[config.mk]
export PLATFORM = ihp-sg13g2
export DESIGN_NAME = fetch_decode_queue_flat
export DESIGN_NICKNAME = d
export VERILOG_FILES = /design/src/rtl/cpu_pipeline_pkg.sv /design/src/rtl/fetch_decode_queue_if.sv /design/src/rtl/fdq_storage.sv /design/src/rtl/fetch_decode_queue.sv /design/src/flat_wrapper.sv
export SDC_FILE = /design/constraint.sdc
export NUM_CORES = 1
export LEC_CHECK = 0
export ABC_AREA = 1
export ABC_CLOCK_PERIOD_IN_PS = 2170
export BUFFER_PORTS_ARGS = -buffer_cell sg13g2_buf_2
export CAP_MARGIN = 20
export CORE_MARGIN = 30
export CORE_UTILIZATION = 40
export DETAILED_ROUTE_END_ITERATION = 8
export REMOVE_ABC_BUFFERS = 1
export SYNTH_ARGS = -nofsm -noshare
export SYNTH_HDL_FRONTEND = slang
export SYNTH_SLANG_ARGS = --single-unit
[constraint.sdc]
create_clock -name clk -period 2.17 [get_ports clk]
set_input_delay 0.1085 -clock clk [delete_from_list [all_inputs] [get_ports clk]]
set_output_delay 0.1085 -clock clk [all_outputs]
set_load 0.02 [all_outputs]
[src/rtl/cpu_pipeline_pkg.sv]
// Shared pipeline definitions: default datapath widths, the LEGv8 NOP used
// for bubbles and flushes, the fetch entry layout, and a count-width helper.
package cpu_pipeline_pkg;

    localparam int ADDR_W  = 64;
    localparam int INSTR_W = 32;

    // LEGv8 NOP; inserted wherever a pipeline register must present a bubble.
    localparam logic [31:0] NOP_INSTR = 32'hD503201F;

    typedef struct packed {
        logic [ADDR_W-1:0]  pc;
        logic [INSTR_W-1:0] instr;
    } fetch_entry_t;

    // Width needed to hold an occupancy of 0..depth inclusive.
    function automatic int count_w(input int depth);
        return $clog2(depth + 1);
    endfunction

endpackage

[src/rtl/fetch_decode_queue_if.sv]
// Fetch-side and decode-side valid/ready handshakes of the IF/ID queue.
// master: the pipeline stages driving the queue; slave: the queue itself.
interface fetch_decode_queue_if #(
    parameter int ADDR_W  = 64,
    parameter int INSTR_W = 32
);
    logic               fetch_valid;
    logic               fetch_ready;
    logic [ADDR_W-1:0]  fetch_pc;
    logic [INSTR_W-1:0] fetch_instr;
    logic               dec_valid;
    logic               dec_ready;
    logic [ADDR_W-1:0]  dec_pc;
    logic [INSTR_W-1:0] dec_instr;

    modport master (
        output fetch_valid, fetch_pc, fetch_instr, dec_ready,
        input  fetch_ready, dec_valid, dec_pc, dec_instr
    );

    modport slave (
        input  fetch_valid, fetch_pc, fetch_instr, dec_ready,
        output fetch_ready, dec_valid, dec_pc, dec_instr
    );
endinterface

[src/rtl/fdq_storage.sv]
// Entry array for the fetch/decode queue: one synchronous write port and one
// combinational read port. Contents are meaningless until written, so no reset.
module fdq_storage #(
    parameter int DEPTH = 4,
    parameter int W     = 96,
    parameter int AW    = $clog2(DEPTH)
) (
    input  logic          clk,
    input  logic          wen,
    input  logic [AW-1:0] waddr,
    input  logic [W-1:0]  wdata,
    input  logic [AW-1:0] raddr,
    output logic [W-1:0]  rdata
);
    logic [W-1:0] mem_q [DEPTH];

    // Write the addressed entry when the queue accepts a word.
    always_ff @(posedge clk) begin
        if (wen) begin
            mem_q[waddr] <= wdata;
        end
    end

    assign rdata = mem_q[raddr];
endmodule

[src/rtl/fetch_decode_queue.sv]
// DEPTH-entry FIFO of {PC, instruction} between fetch and decode. Decode sees
// the head entry combinationally (NOP and PC 0 when empty); flush empties the
// queue and wins over any same-cycle push or pop.
module fetch_decode_queue
    import cpu_pipeline_pkg::*;
#(
    parameter int                 INSTR_W   = cpu_pipeline_pkg::INSTR_W,
    parameter int                 ADDR_W    = cpu_pipeline_pkg::ADDR_W,
    parameter int                 DEPTH     = 4,
    parameter logic [INSTR_W-1:0] NOP_INSTR = INSTR_W'(cpu_pipeline_pkg::NOP_INSTR),
    parameter int                 CNT_W     = count_w(DEPTH)
) (
    input  logic                   clk,
    input  logic                   reset,
    fetch_decode_queue_if.slave    q_if,
    input  logic                   flush,
    output logic [CNT_W-1:0]       count,
    output logic                   overflow_err
);
    localparam int               PTR_W    = $clog2(DEPTH);
    localparam int               ENT_W    = ADDR_W + INSTR_W;
    localparam logic [CNT_W-1:0] FULL_CNT = CNT_W'(DEPTH);

    logic [PTR_W-1:0] head_q, head_d;
    logic [PTR_W-1:0] tail_q, tail_d;
    logic [CNT_W-1:0] count_q, count_d;
    logic             overflow_q, overflow_d;
    logic             full, empty, push, pop;
    logic [ENT_W-1:0] rd_data;

    assign full  = (count_q == FULL_CNT);
    assign empty = (count_q == '0);

    // When full, fetch_ready stays low even if decode pops this cycle, so the
    // ready path never depends on dec_ready.
    assign push = q_if.fetch_valid && !full;
    assign pop  = !empty && q_if.dec_ready;

    // Next pointer/count/error state; flush overrides push and pop.
    always_comb begin
        head_d     = head_q;
        tail_d     = tail_q;
        count_d    = count_q;
        overflow_d = overflow_q;
        if (flush) begin
            head_d  = '0;
            tail_d  = '0;
            count_d = '0;
        end else begin
            if (q_if.fetch_valid && full) begin
                overflow_d = 1'b1;
            end
            if (push) begin
                tail_d = tail_q + PTR_W'(1);
            end
            if (pop) begin
                head_d = head_q + PTR_W'(1);
            end
            case ({push, pop})
                2'b10:   count_d = count_q + CNT_W'(1);
                2'b01:   count_d = count_q - CNT_W'(1);
                default: count_d = count_q;
            endcase
        end
    end

    // Control state with asynchronous clear; entries themselves are not reset.
    always_ff @(posedge clk or posedge reset) begin
        if (reset) begin
            head_q     <= '0;
            tail_q     <= '0;
            count_q    <= '0;
            overflow_q <= 1'b0;
        end else begin
            head_q     <= head_d;
            tail_q     <= tail_d;
            count_q    <= count_d;
            overflow_q <= overflow_d;
        end
    end

    fdq_storage #(
        .DEPTH (DEPTH),
        .W     (ENT_W),
        .AW    (PTR_W)
    ) u_storage (
        .clk   (clk),
        .wen   (push && !flush),
        .waddr (tail_q),
        .wdata ({q_if.fetch_pc, q_if.fetch_instr}),
        .raddr (head_q),
        .rdata (rd_data)
    );

    assign q_if.fetch_ready = !full;
    assign q_if.dec_valid   = !empty;
    assign q_if.dec_pc      = empty ? '0 : rd_data[ENT_W-1:INSTR_W];
    assign q_if.dec_instr   = empty ? NOP_INSTR : rd_data[INSTR_W-1:0];
    assign count            = count_q;
    assign overflow_err     = overflow_q;
endmodule

[src/flat_wrapper.sv]
// flat-port wrapper written by rule: the top's interface ports become plain ports
module fetch_decode_queue_flat import cpu_pipeline_pkg::*;
#(
    parameter int                 INSTR_W   = cpu_pipeline_pkg::INSTR_W,
    parameter int                 ADDR_W    = cpu_pipeline_pkg::ADDR_W,
    parameter int                 DEPTH     = 4,
    parameter logic [INSTR_W-1:0] NOP_INSTR = INSTR_W'(cpu_pipeline_pkg::NOP_INSTR),
    parameter int                 CNT_W     = count_w(DEPTH)
)
  (clk, reset, flush, count, overflow_err, q_if_fetch_valid, q_if_fetch_pc, q_if_fetch_instr, q_if_dec_ready, q_if_fetch_ready, q_if_dec_valid, q_if_dec_pc, q_if_dec_instr);
  fetch_decode_queue_if #(.ADDR_W(ADDR_W), .INSTR_W(INSTR_W)) q_if_i ();
  input  logic clk;
  input  logic reset;
  input  logic flush;
  output logic [CNT_W-1:0] count;
  output logic overflow_err;
  input wire logic [$bits(q_if_i.fetch_valid)-1:0] q_if_fetch_valid;
  input wire logic [$bits(q_if_i.fetch_pc)-1:0] q_if_fetch_pc;
  input wire logic [$bits(q_if_i.fetch_instr)-1:0] q_if_fetch_instr;
  input wire logic [$bits(q_if_i.dec_ready)-1:0] q_if_dec_ready;
  output wire logic [$bits(q_if_i.fetch_ready)-1:0] q_if_fetch_ready;
  output wire logic [$bits(q_if_i.dec_valid)-1:0] q_if_dec_valid;
  output wire logic [$bits(q_if_i.dec_pc)-1:0] q_if_dec_pc;
  output wire logic [$bits(q_if_i.dec_instr)-1:0] q_if_dec_instr;
  assign q_if_i.fetch_valid = q_if_fetch_valid;
  assign q_if_i.fetch_pc = q_if_fetch_pc;
  assign q_if_i.fetch_instr = q_if_fetch_instr;
  assign q_if_i.dec_ready = q_if_dec_ready;
  assign q_if_fetch_ready = q_if_i.fetch_ready;
  assign q_if_dec_valid = q_if_i.dec_valid;
  assign q_if_dec_pc = q_if_i.dec_pc;
  assign q_if_dec_instr = q_if_i.dec_instr;
  fetch_decode_queue #(.INSTR_W(INSTR_W), .ADDR_W(ADDR_W), .DEPTH(DEPTH), .NOP_INSTR(NOP_INSTR), .CNT_W(CNT_W)) u_core (.clk(clk), .reset(reset), .q_if(q_if_i), .flush(flush), .count(count), .overflow_err(overflow_err));
endmodule
==> summary.txt, run 1 <==
Routing
  – Post-route ant nets: 0
  – Initial drt markers: 556
  – Drt pass-1 iters: 4
  – Metal3 routed WL: 38,100 µm
  – Routed vias/inst: 5.37
  – DR WL Metal4: 894 µm
  – DRC: 0
  – Via count: 15.5k
  – Routed WL per cell: 25.2 µm
  – Final wirelength: 72,800 µm
  – Routed length on Metal2: 33,700 µm

Floorplanning
  – CORE AREA: 89,900 µm²
  – Io pins: 203
  – Well Taps: 0
  – Die width: 361 µm
  – Starting Density: 0.404
  – Die ar.: 130,000 µm²
  – Floorplan die height: 361 µm
  – Num rows: 79

Global route
  – First-pass GRT wire length: 111,000 µm
  – Grt total ovfl: 0
  – Vias in the first global route: 16.5k
  – GRT Total Usage: 0.0708
  – Antenna violations before repair: 0
  – Largest net degree at the start of global routing: 9

Worst setup path
  – Critical Path, Cell by Cell: buf_1, buf_1, buf_1, buf_1, nand2b_1, nand3_1, a21oi_1, buf_2
  – Worst EP arrival: 1.74 ns
  – Reg2Reg Setup Slack: 0.56 ns
  – Worst setup SP type: flip-flop
  – Critical path fanouts, max: 8
  – Crit path required time: 2.06 ns
  – Critical Path Most Common Cell: buf_1
  – Worst setup EP type: output port
  – Worst path max stage delay: 0.25 ns
  – Worst Setup Path Type: reg2out
  – Crit-path slowest cell: dfrbpq_1

Synthesis
  – Seq/Total Area, Yosys: 0.529
  – Cell count after synthesis: 2,140
  – Post-synthesis cell area: 36,300 µm²
  – Yosys warns: 1
  – Avg Cell Area, Syn: 17.0 µm²
  – Post-synth cell types: 23
  – Yosys reg bits: 392

Clock network
  – Post-CTS sizing: 0
  – Num CTS Buffers: 58
  – Worst skew pair latency: 0.29 ns
  – CTS tree: done
  – Setup bufs post-CTS: 0
  – Sink Count: 392
  – Worst-path clk slew: 0.03 ns
  – Clk buf depth: 3
  – Htree depth: 3
  – CTS Hold Bufs: 1
  – Clk root buf: buf_16

Power
  – Peak supply drop: 7130 µV
  – PD cells: 603 nW/µm²
  – P_leak: 3200 nW

Job
  – Maxcap violations: 0

Placement
  – Post-DP HPWL: 57,600 µm
  – I/O Buffers: 202
  – Placed Cells: 2,821
  – GPL Wtd Cong: 0.540

STA
  – RSZ-0062 raised after global routing: no
  – Hold WS: 0.0474 ns
  – Max-slew violation count: 0
  – Worst-Margin Slew: 0.259 ns
  – # setup viols final: 0
  – Max-slew headroom: 0.897
  – Final period util: 0.851
  – Endpoints failing hold: 0
  – Max-fanout violation count: 0
  – Final Skew: 0.00441 ns
  – Fmax: 542 MHz
  – Post-route minimum period: 1.85 ns

Final layout
  – Ant diodes: 0
  – Share of layout cells above drive strength 1: 0.158
  – Area added between synthesis and finish: 16.7%
  – Post-layout nets: 2,983
  – Fin cells: 2,887

Hold path
  – Hold/Removal Path Class: in2reg

Status
  – Outcome: complete, no violations
## cells by family (layout without fill, tap and decap cells)
kind of cell | Yosys count | count (layout) | share of synthesized area
muxes | 1 | 1 | 0.000500
DFF | 392 | 392 | 0.529
other | 1 | 384 | 0.000200
AOI/OAI and AO/OA | 703 | 703 | 0.177
buffers and inverters | 372 | 736 | 0.130
and+or+nand+nor | 671 | 671 | 0.164
## flip-flops by register name, indices dropped and copies added, names as in the netlist
signal                  cells
u_core.u_storage.mem_q    384
u_core.overflow_err         1
u_core.count                3
u_core.tail_q               2
u_core.head_q               2
## layout by cell type, fill, tap and decap left out
cell	count
inv_4	1
buf_8	5
nand4_1	2
dfrbpq_1	392
mux2_1	1
a21o_1	13
nor2_2	2
a21oi_2	1
nand2_1	239
nor2_1	7
nor3_1	4
a21oi_1	193
nand2b_1	168
buf_4	4
nor2b_1	1
tiehi	384
buf_1	237
buf_2	221
dlygate4sd3_1	1
nand3_1	90
nand2_2	158
inv_1	202
o21ai_1	496
buf_16	65
## final timing paths
check / startpoint / endpoint / cells after the start
hold reg to reg: u_core.u_storage.mem_q[1][95]$_DFFE_PP_ / u_core.u_storage.mem_q[1][95]$_DFFE_PP_ / 2
setup reg to reg: u_core.count[0]$_DFFE_PP0P_ / u_core.u_storage.mem_q[1][22]$_DFFE_PP_ / 10
hold / removal: q_if_fetch_valid / u_core.overflow_err$_DFFE_PP0P_ / 3
setup / recovery: u_core.head_q[0]$_DFFE_PP0P_ / q_if_dec_pc[49] / 8
min in group asynchronous: reset / u_core.overflow_err$_DFFE_PP0P_ / 2
max in group asynchronous: reset / u_core.tail_q[0]$_DFFE_PP0P_ / 2
## per-stage QoR
step	setup TNS, ns	utilization	worst slack (ns)	instance area, µm²	power [W]
after global placement	0	0.438	0.585	39400	0.0189
after detailed placement	0	0.438	0.554	39400	0.0191
after CTS	0	0.471	0.202	42300	0.0257
after floorplan	-1485.29	-	-4.10	35500	0.0173
after global routing	0	0.471	0.0194	42300	0.0267
final	0	0.471	0.324	42300	0.0255
## cell type report
type	instances	area [µm²]
flip-flops and latches	392	19200
inverters	203	1110
multi-input cells	1375	12400
clock buffers	65	2950
tie cells	384	2790
fillers	5348	47500
repair buffers	468	3920
## cell usage after synthesis
master | count | share of area
a21o_1 | 13 | 0.0045
o21ai_1 | 496 | 0.12
buf_8 | 41 | 0.027
nand4_1 | 2 | 0.00060
buf_1 | 36 | 0.0072
mux2_1 | 1 | 0.00050
nor2b_1 | 1 | 0.00025
nand2b_1 | 168 | 0.042
inv_4 | 1 | 0.00030
nand2_1 | 239 | 0.048
a21oi_2 | 1 | 0.00040
nand3_1 | 90 | 0.022
tiehi | 1 | 0.00020
buf_2 | 38 | 0.0095
buf_4 | 14 | 0.0056
nor2_1 | 7 | 0.0014
dfrbpq_1 | 392 | 0.53
buf_16 | 40 | 0.050
a21oi_1 | 193 | 0.048
inv_1 | 202 | 0.030
nor3_1 | 4 | 0.0010
nand2_2 | 158 | 0.047
nor2_2 | 2 | 0.00060
## critical path: cells and delay by family, from the launching register on
| family | cells | cell delay (ns) |
|---|---|---|
| flops | 1 | 0.25 |
| compound gates | 1 | 0.07 |
| buf+inv | 5 | 0.98 |
| simple gates | 2 | 0.14 |
## metal layers
layer | part of all wire | track usage
Metal2 | 0.46 | 0.146
Metal4 | 0.012 | 0
Metal5 | 0 | 0
Metal3 | 0.52 | 0.137
## where the power goes
part / switching (W) / internal (W) / total [W]
Combinational: 0.00314 / 0.00210 / 0.00524
Clock: 0.00220 / 0.00435 / 0.00655
Sequential: 0.000868 / 0.0129 / 0.0137
Note: power is estimated with default switching activity, not from simulation.
==> run 2: changes to the inputs <==
Settings changed: ABC_AREA 1 to 0.
==> run 2 against run 1 <==
Compared with the run above:
- register-to-register slack worse by 0.03 ns
- fmax is 0.95% higher
- global-route usage down 0.46 points
- highest routed layer unchanged
- combinational power fell by 47%
- critical path depth is 3 lower
- cell count decreased by 35%
- die area fell by 8.5%
- sequential share of layout area is 1.3 points higher
==> summary.txt, run 2 <==
Routing
  – Via count: 10.3k (-33%)
  – Routed WL per cell: 32.5 µm (+29%)
  – Post-route ant nets: 0 (unchanged)
  – Routed length on Metal2: 32,500 µm (-3.7%)
  – Metal3 routed WL: 28,000 µm (-27%)
  – Drt pass-1 iters: 4 (unchanged)
  – Routed vias/inst: 5.50 (+2.4%)
  – Final wirelength: 61,000 µm (-16%)
  – Initial drt markers: 393 (-29%)
  – DRC: 0 (unchanged)
  – DR WL Metal4: 486 µm (-46%)

Final layout
  – Largest register FFs: 384 (unchanged)
  – Biggest register: u_core.u_storage.mem_q
  – Post-layout nets: 1,974 (-34%)
  – Util after Layout: 0.509 (+0.0382)
  – Area added between synthesis and finish: 26.3%
  – Most used cells in the layout excluding fill and tap cells: dfrbpq_1, mux2_1, tiehi, buf_2, mux4_1
  – Design Area, Final: 41,200 µm² (-2.8%)
  – Share of layout cells above drive strength 1: 0.165 (+0.00677)
  – Fin cells: 1,878 (-35%)
  – Most common cell after layout, fill and taps aside: dfrbpq_1
  – Ant diodes: 0 (unchanged)

Worst setup path
  – Crit path required time: 2.06 ns (about the same)
  – Critical path fanouts, max: 8 (unchanged)
  – Worst EP arrival: 1.72 ns (-0.02 ns)
  – Critical Path Start: u_core.head_q[0]$_DFFE_PP0P_
  – Reg-to-Reg End: u_core.u_storage.mem_q[0][84]$_DFFE_PP_
  – Reg2Reg Setup Slack: 0.53 ns (-0.03 ns)
  – Worst Setup Path Type: reg2out
  – RR Startpoint: u_core.count[2]$_DFFE_PP0P_
  – Worst setup SP type: flip-flop
  – Crit path capture: q_if_dec_pc[34]
  – Worst Reg-to-Reg Cells: 6 (-4)
  – Worst setup EP type: output port

Synthesis
  – Post-synthesis cell area: 32,600 µm² (-10%)
  – Area contributors post-synth: dfrbpq_1, mux2_1, mux4_1
  – Yosys warns: 1 (unchanged)
  – Yosys reg bits: 392 (unchanged)
  – Most numerous cell in the Yosys netlist: dfrbpq_1
  – Largest area contributor in the synthesized netlist: dfrbpq_1
  – Post-synth top cells: dfrbpq_1, mux2_1, mux4_1
  – Post-synth cell types: 33 (+43%)
  – Avg Cell Area, Syn: 29.6 µm² (+75%)
  – Cell count after synthesis: 1,100 (-49%)
  – Main synth FF type: dfrbpq_1
  – Top-area cell type share of the netlist area: 0.589 (+0.0599)
  – Seq/Total Area, Yosys: 0.589 (+0.0599)

Job
  – Maxcap violations: 0 (unchanged)

Placement
  – Placed Cells: 1,733 (-39%)
  – I/O Buffers: 202 (unchanged)
  – Cell area after placement: 36,900 µm² (-6.3%)
  – GPL Wtd Cong: 0.523 (-3.1%)
  – Post-DP HPWL: 46,300 µm (-20%)

Clock network
  – Worst skew pair latency: 0.29 ns (about the same)
  – CTS tree: done
  – Sink Count: 392 (unchanged)
  – Worst-path clk slew: 0.03 ns (about the same)
  – Clk buf depth: 3 (unchanged)
  – Htree depth: 3 (unchanged)
  – Num CTS Buffers: 58 (unchanged)
  – Clk root buf: buf_16

Global route
  – Antenna violations before repair: 0 (unchanged)
  – Largest net degree at the start of global routing: 9 (unchanged)
  – Grt total ovfl: 0 (unchanged)
  – Vias in the first global route: 11.7k (-29%)
  – First-pass GRT wire length: 89,900 µm (-19%)
  – GRT Total Usage: 0.0662 (-0.00458)

Status
  – Outcome: complete, no violations

Power
  – Peak supply drop: 6350 µV (-11%)
  – PD cells: 543 nW/µm² (-9.9%)
  – P_leak: 2790 nW (-13%)

Floorplanning
  – CORE AREA: 80,800 µm² (-10%)
  – Floorplan die height: 346 µm (-4.4%)
  – Die width: 346 µm (-4.4%)
  – Die ar.: 119,000 µm² (-8.5%)
  – Well Taps: 0 (unchanged)
  – Io pins: 203 (unchanged)
  – Starting Density: 0.403 (-0.000463)
  – Num rows: 75 (-5.1%)

STA
  – Max-fanout violation count: 0 (unchanged)
  – Hold WS: 0.0449 ns (-0.00245 ns)
  – RSZ-0062 raised after global routing: no
  – Max-slew headroom: 0.802 (-0.0946)
  – # setup viols final: 0 (unchanged)
  – Worst-Margin Slew: 0.497 ns (+0.237 ns)
  – Final period util: 0.843 (-0.00800)
  – Final Skew: 0.00976 ns (+0.00535 ns)
  – Fmax: 547 MHz (+0.95%)
  – Max-slew violation count: 0 (unchanged)
  – Endpoints failing hold: 0 (unchanged)
  – Post-route minimum period: 1.83 ns (-0.0174 ns)

Hold path
  – HP Start: q_if_fetch_pc[25]
  – Hold/Removal Path Class: in2reg
==> run 2: cell types whose count changed after synthesis, sizes merged, moves of 3 or more <==
cell	previous run	this run
mux2	1	385
nand2b	168	5
buf	169	82
mux4	0	96
o21ai	496	1
nor2b	1	4
inv	203	5
a21o	13	0
and2	0	84
nand2	397	2
nand3	90	3
or2	0	13
a21oi	194	4
==> run 2: timing repair <==
action / 4_1_cts / 5_1_grt
gates resized for setup: 0 / 0
hold endpoints to repair: 209 / 5
hold buffers: 75 / 5
setup buffers: 0 / 0
==> run 2: cell type report <==
| type | instances | area, µm² |
|---|---|---|
| clock buffers | 65 | 2950 |
| fillers | 4274 | 39700 |
| inverters | 5 | 29.0 |
| multi-input cells | 620 | 11900 |
| flip-flops and latches | 392 | 19200 |
| tie cells | 384 | 2790 |
| repair buffers | 412 | 4260 |
==> run 2: through the flow <==
stage / setup slack [ns] / power, W / setup TNS, ns
final: 0.342 / 0.0224 / 0
after global routing: 0.0660 / 0.0231 / 0
after CTS: 0.221 / 0.0225 / 0
after detailed placement: 0.533 / 0.0159 / 0
after global placement: 0.529 / 0.0158 / 0
after floorplan: -1.92 / 0.0153 / -565.70
==> run 2: critical path: stages, from the launching register on <==
cell and delay, ns:
dfrbpq_1 0.36, buf_8 0.18, buf_1 0.36, mux4_1 0.35, and2_1 0.09, buf_2 0.10
==> run 2: worst min path at each step <==
stage	end	cells past startpoint
after floorplan	u_core.count[0]$_DFFE_PP0P_	1
after global placement	u_core.overflow_err$_DFFE_PP0P_	1
after detailed placement	u_core.overflow_err$_DFFE_PP0P_	1
after CTS	u_core.u_storage.mem_q[3][72]$_DFFE_PP_	2
after global routing	u_core.u_storage.mem_q[3][37]$_DFFE_PP_	2
final	u_core.u_storage.mem_q[3][57]$_DFFE_PP_	2
==> run 2: per-layer routing <==
layer	global-route usage	part of all wire	vias to the layer above
Metal1	-	-	5621
Metal3	0.111	0.46	44
Metal2	0.158	0.53	4656
Metal4	0	0.0080	0
Metal5	0	0	-
==> run 2: where the power goes <==
group	switching (W)	internal [W]
logic	0.000993	0.00179
registers	0.000653	0.0124
clock network	0.00218	0.00435
==> run 2: cells by family (layout without fill, tap and decap cells) <==
family | after synthesis | count (layout) | share of synthesized area
flops | 392 | 392 | 0.589
xor+xnor | 3 | 3 | 0.00134
compound gates | 6 | 6 | 0.00200
other cells | 1 | 384 | 0.000223
simple gates | 130 | 130 | 0.0367
mux | 481 | 481 | 0.326
buf+inv | 87 | 482 | 0.0443
==> run 3: changes to the inputs <==
Settings changed: ABC_AREA 0 to 1, ABC_CLOCK_PERIOD_IN_PS 2170 to 1600.
Clock period 2.17 ns to 1.6 ns, I/O delays scaled along.
==> run 3 against run 2 <==
Compared with the run above:
- global-route usage up 0.42 points
- first-iteration DRC count up 49%
- flip-flop and latch count unchanged
- combinational power rose to 2.7 times the previous value
- non-clock buffer count up 109
- setup slack worse by 0.20 ns
- sequential power up 42%
- total power up 56%
- via count up 53%
==> summary.txt, run 3 (same netlist as run 1, synthesis figures left out) <==
Worst setup path
  – RR Startpoint: u_core.count[0]$_DFFE_PP0P_
  – Bufs and invs on worst path: 3 (unchanged)
  – Worst Reg-to-Reg Cells: 8 (+2)
  – Worst Setup Path Type: reg2reg
  – Reg-to-Reg End: u_core.u_storage.mem_q[2][52]$_DFFE_PP_
  – Worst setup EP type: flip-flop
  – Critical path fanouts, max: 8 (unchanged)
  – Critical Path, Cell by Cell: nor2_2, a21oi_2, nand3_1, buf_1, buf_1, buf_1, nand2_1, o21ai_1
  – Worst path max stage delay: 0.24 ns (-0.12 ns)
  – Worst EP arrival: 1.62 ns (-0.10 ns)
  – Critical Path Most Common Cell: buf_1
  – Worst setup SP type: flip-flop
  – Crit-path slowest cell: buf_1
  – Crit path required time: 1.76 ns (-0.30 ns)
  – Reg2Reg Setup Slack: 0.14 ns (-0.39 ns)
  – Delay-heaviest family, CP: buffers and inverters

Power
  – PD cells: 803 nW/µm² (+48%)
  – P_leak: 3150 nW (+13%)
  – Overall power: 0.0349 W (+56%)
  – Peak supply drop: 14,400 µV (+130%)

Clock network
  – Sink Count: 392 (unchanged)
  – Clk buf depth: 3 (unchanged)
  – Worst-path clk slew: 0.02 ns (about the same)
  – Worst skew pair latency: 0.29 ns (about the same)
  – CTS tree: done
  – Htree depth: 3 (unchanged)
  – Clk root buf: buf_16
  – Num CTS Buffers: 58 (unchanged)
  – Setup bufs post-CTS: 0 (unchanged)

Floorplanning
  – Die ar.: 130,000 µm² (+9.3%)
  – Well Taps: 0 (unchanged)
  – Die width: 361 µm (+4.5%)
  – Floorplan die height: 361 µm (+4.5%)
  – Starting Density: 0.404 (+0.000463)
  – CORE AREA: 89,900 µm² (+11%)
  – Io pins: 203 (unchanged)
  – Num rows: 79 (+5.3%)

Routing
  – Post-route ant nets: 0 (unchanged)
  – Drt pass-1 iters: 5 (+1)
  – Routed vias/inst: 5.36 (-2.5%)
  – Routed WL per cell: 24.7 µm (-24%)
  – Via count: 15.7k (+53%)
  – Final wirelength: 72,700 µm (+19%)
  – Initial drt markers: 585 (+49%)
  – DRC: 0 (unchanged)

Final layout
  – Area added between synthesis and finish: 19.7%
  – Most used cells in the layout excluding fill and tap cells: o21ai_1, dfrbpq_1, tiehi, buf_2, nand2_1
  – Layout fillers: 5,284 (+24%)
  – Share of layout cells above drive strength 1: 0.183 (+0.0183)
  – Largest register FFs: 384 (unchanged)
  – Sequential cell area: 19,200 µm² (about the same)
  – Biggest register: u_core.u_storage.mem_q
  – Most common cell after layout, fill and taps aside: o21ai_1
  – Area occupied by multi-input gates: 12,400 µm² (+4.1%)
  – Ant diodes: 0 (unchanged)
  – Design Area, Final: 43,400 µm² (+5.5%)
  – Post-layout nets: 3,036 (+54%)

Global route
  – GR peak layer: Metal2
  – GRT Total Usage: 0.0704 (+0.00425)
  – Antenna violations before repair: 0 (unchanged)
  – GRT Metal2 Usage: 0.147 (-0.0106)
  – Metal4 usage: 0.000927 (+0.000927)
  – Largest net degree at the start of global routing: 9 (unchanged)
  – First-pass GRT wire length: 111,000 µm (+23%)
  – Vias in the first global route: 16.7k (+42%)
  – Metal3 GRT Util: 0.134 (+0.0229)
  – Grt total ovfl: 0 (unchanged)

STA
  – Max-fanout violation count: 0 (unchanged)
  – Endpoints failing hold: 0 (unchanged)
  – Final period util: 0.913
  – # setup viols final: 0 (unchanged)
  – Final Skew: 0.00739 ns (-0.00237 ns)
  – Post-route minimum period: 1.46 ns
  – Max-slew violation count: 0 (unchanged)
  – Fmax: 685 MHz
  – Setup TNS: 0 ns (unchanged)
  – Max-slew headroom: 0.908 (+0.106)
  – Worst-Margin Slew: 0.230 ns (-0.266 ns)

Job
  – Maxcap violations: 0 (unchanged)

Placement
  – Cell area after placement: 39,700 µm² (+7.5%)
  – GPL Wtd Cong: 0.546 (+4.4%)
  – I/O Buffers: 202 (unchanged)
  – Post-DP HPWL: 57,100 µm (+23%)

Hold path
  – Hold Path Depth: 3 (+1)
  – HP Start: q_if_fetch_pc[35]
  – Hold/Removal Path Class: in2reg
  – Hold EP: u_core.u_storage.mem_q[2][67]$_DFFE_PP_

Status
  – Outcome: complete, no violations
## run 3: worst max path at each step
stage	start	end	slack, ns	cells past startpoint
2_1_floorplan	u_core.count[0]$_DFFE_PP0P_	u_core.u_storage.mem_q[1][0]$_DFFE_PP_	-4.67	6
3_3_place_gp	u_core.count[0]$_DFFE_PP0P_	u_core.u_storage.mem_q[2][52]$_DFFE_PP_	0.23	8
3_5_place_dp	u_core.count[1]$_DFFE_PP0P_	u_core.u_storage.mem_q[2][52]$_DFFE_PP_	0.16	8
4_1_cts	u_core.head_q[0]$_DFFE_PP0P_	q_if_dec_pc[37]	0.002	8
5_1_grt	u_core.head_q[0]$_DFFE_PP0P_	q_if_dec_pc[31]	-0.006	8
6_report	u_core.count[0]$_DFFE_PP0P_	u_core.u_storage.mem_q[2][52]$_DFFE_PP_	0.14	8
## run 3: through the flow
| stage | utilization | std cells | setup slack [ns] | hold WS [ns] |
|---|---|---|---|---|
| after floorplan | - | 2354 | -4.67 | 0.139 |
| after global placement | 0.442 | 2835 | 0.234 | 0.274 |
| after detailed placement | 0.442 | 2835 | 0.161 | 0.279 |
| after CTS | 0.482 | 2940 | 0.00162 | 0.00105 |
| after global routing | 0.483 | 2940 | -0.00613 | 0.00622 |
| final | 0.483 | 2940 | 0.140 | 0.0485 |
## run 3: worst min-delay path, stage by stage
cell,delay (ns)
buf_2,0.06
inv_1,0.08
o21ai_1,0.08
## run 3: power by group
group	total, W	switching (W)	internal (W)
Clock	0.00886	0.00296	0.00590
Combinational	0.00740	0.00433	0.00307
Sequential	0.0186	0.00114	0.0175
## run 3: repair_timing
item                                   4_1_cts  5_1_grt
resized for setup                            9       45
setup endpoints to repair                   68       78
endpoints found under the hold margin      113        0
pin swaps                                    0        3
hold buffers                                40        0
## run 3: routing by layer
metal	routed length (µm)	share of wire
Metal4	976	0.013
Metal5	0	0
Metal2	34300	0.47
Metal3	37400	0.52
## run 3: final cells by class
type,instances,share of cell area
inverter,203,0.0256
multi-input combinational,1375,0.286
tie,384,0.0641
timing repair buffer,521,0.114
clock buffer,65,0.0679
sequential,392,0.442
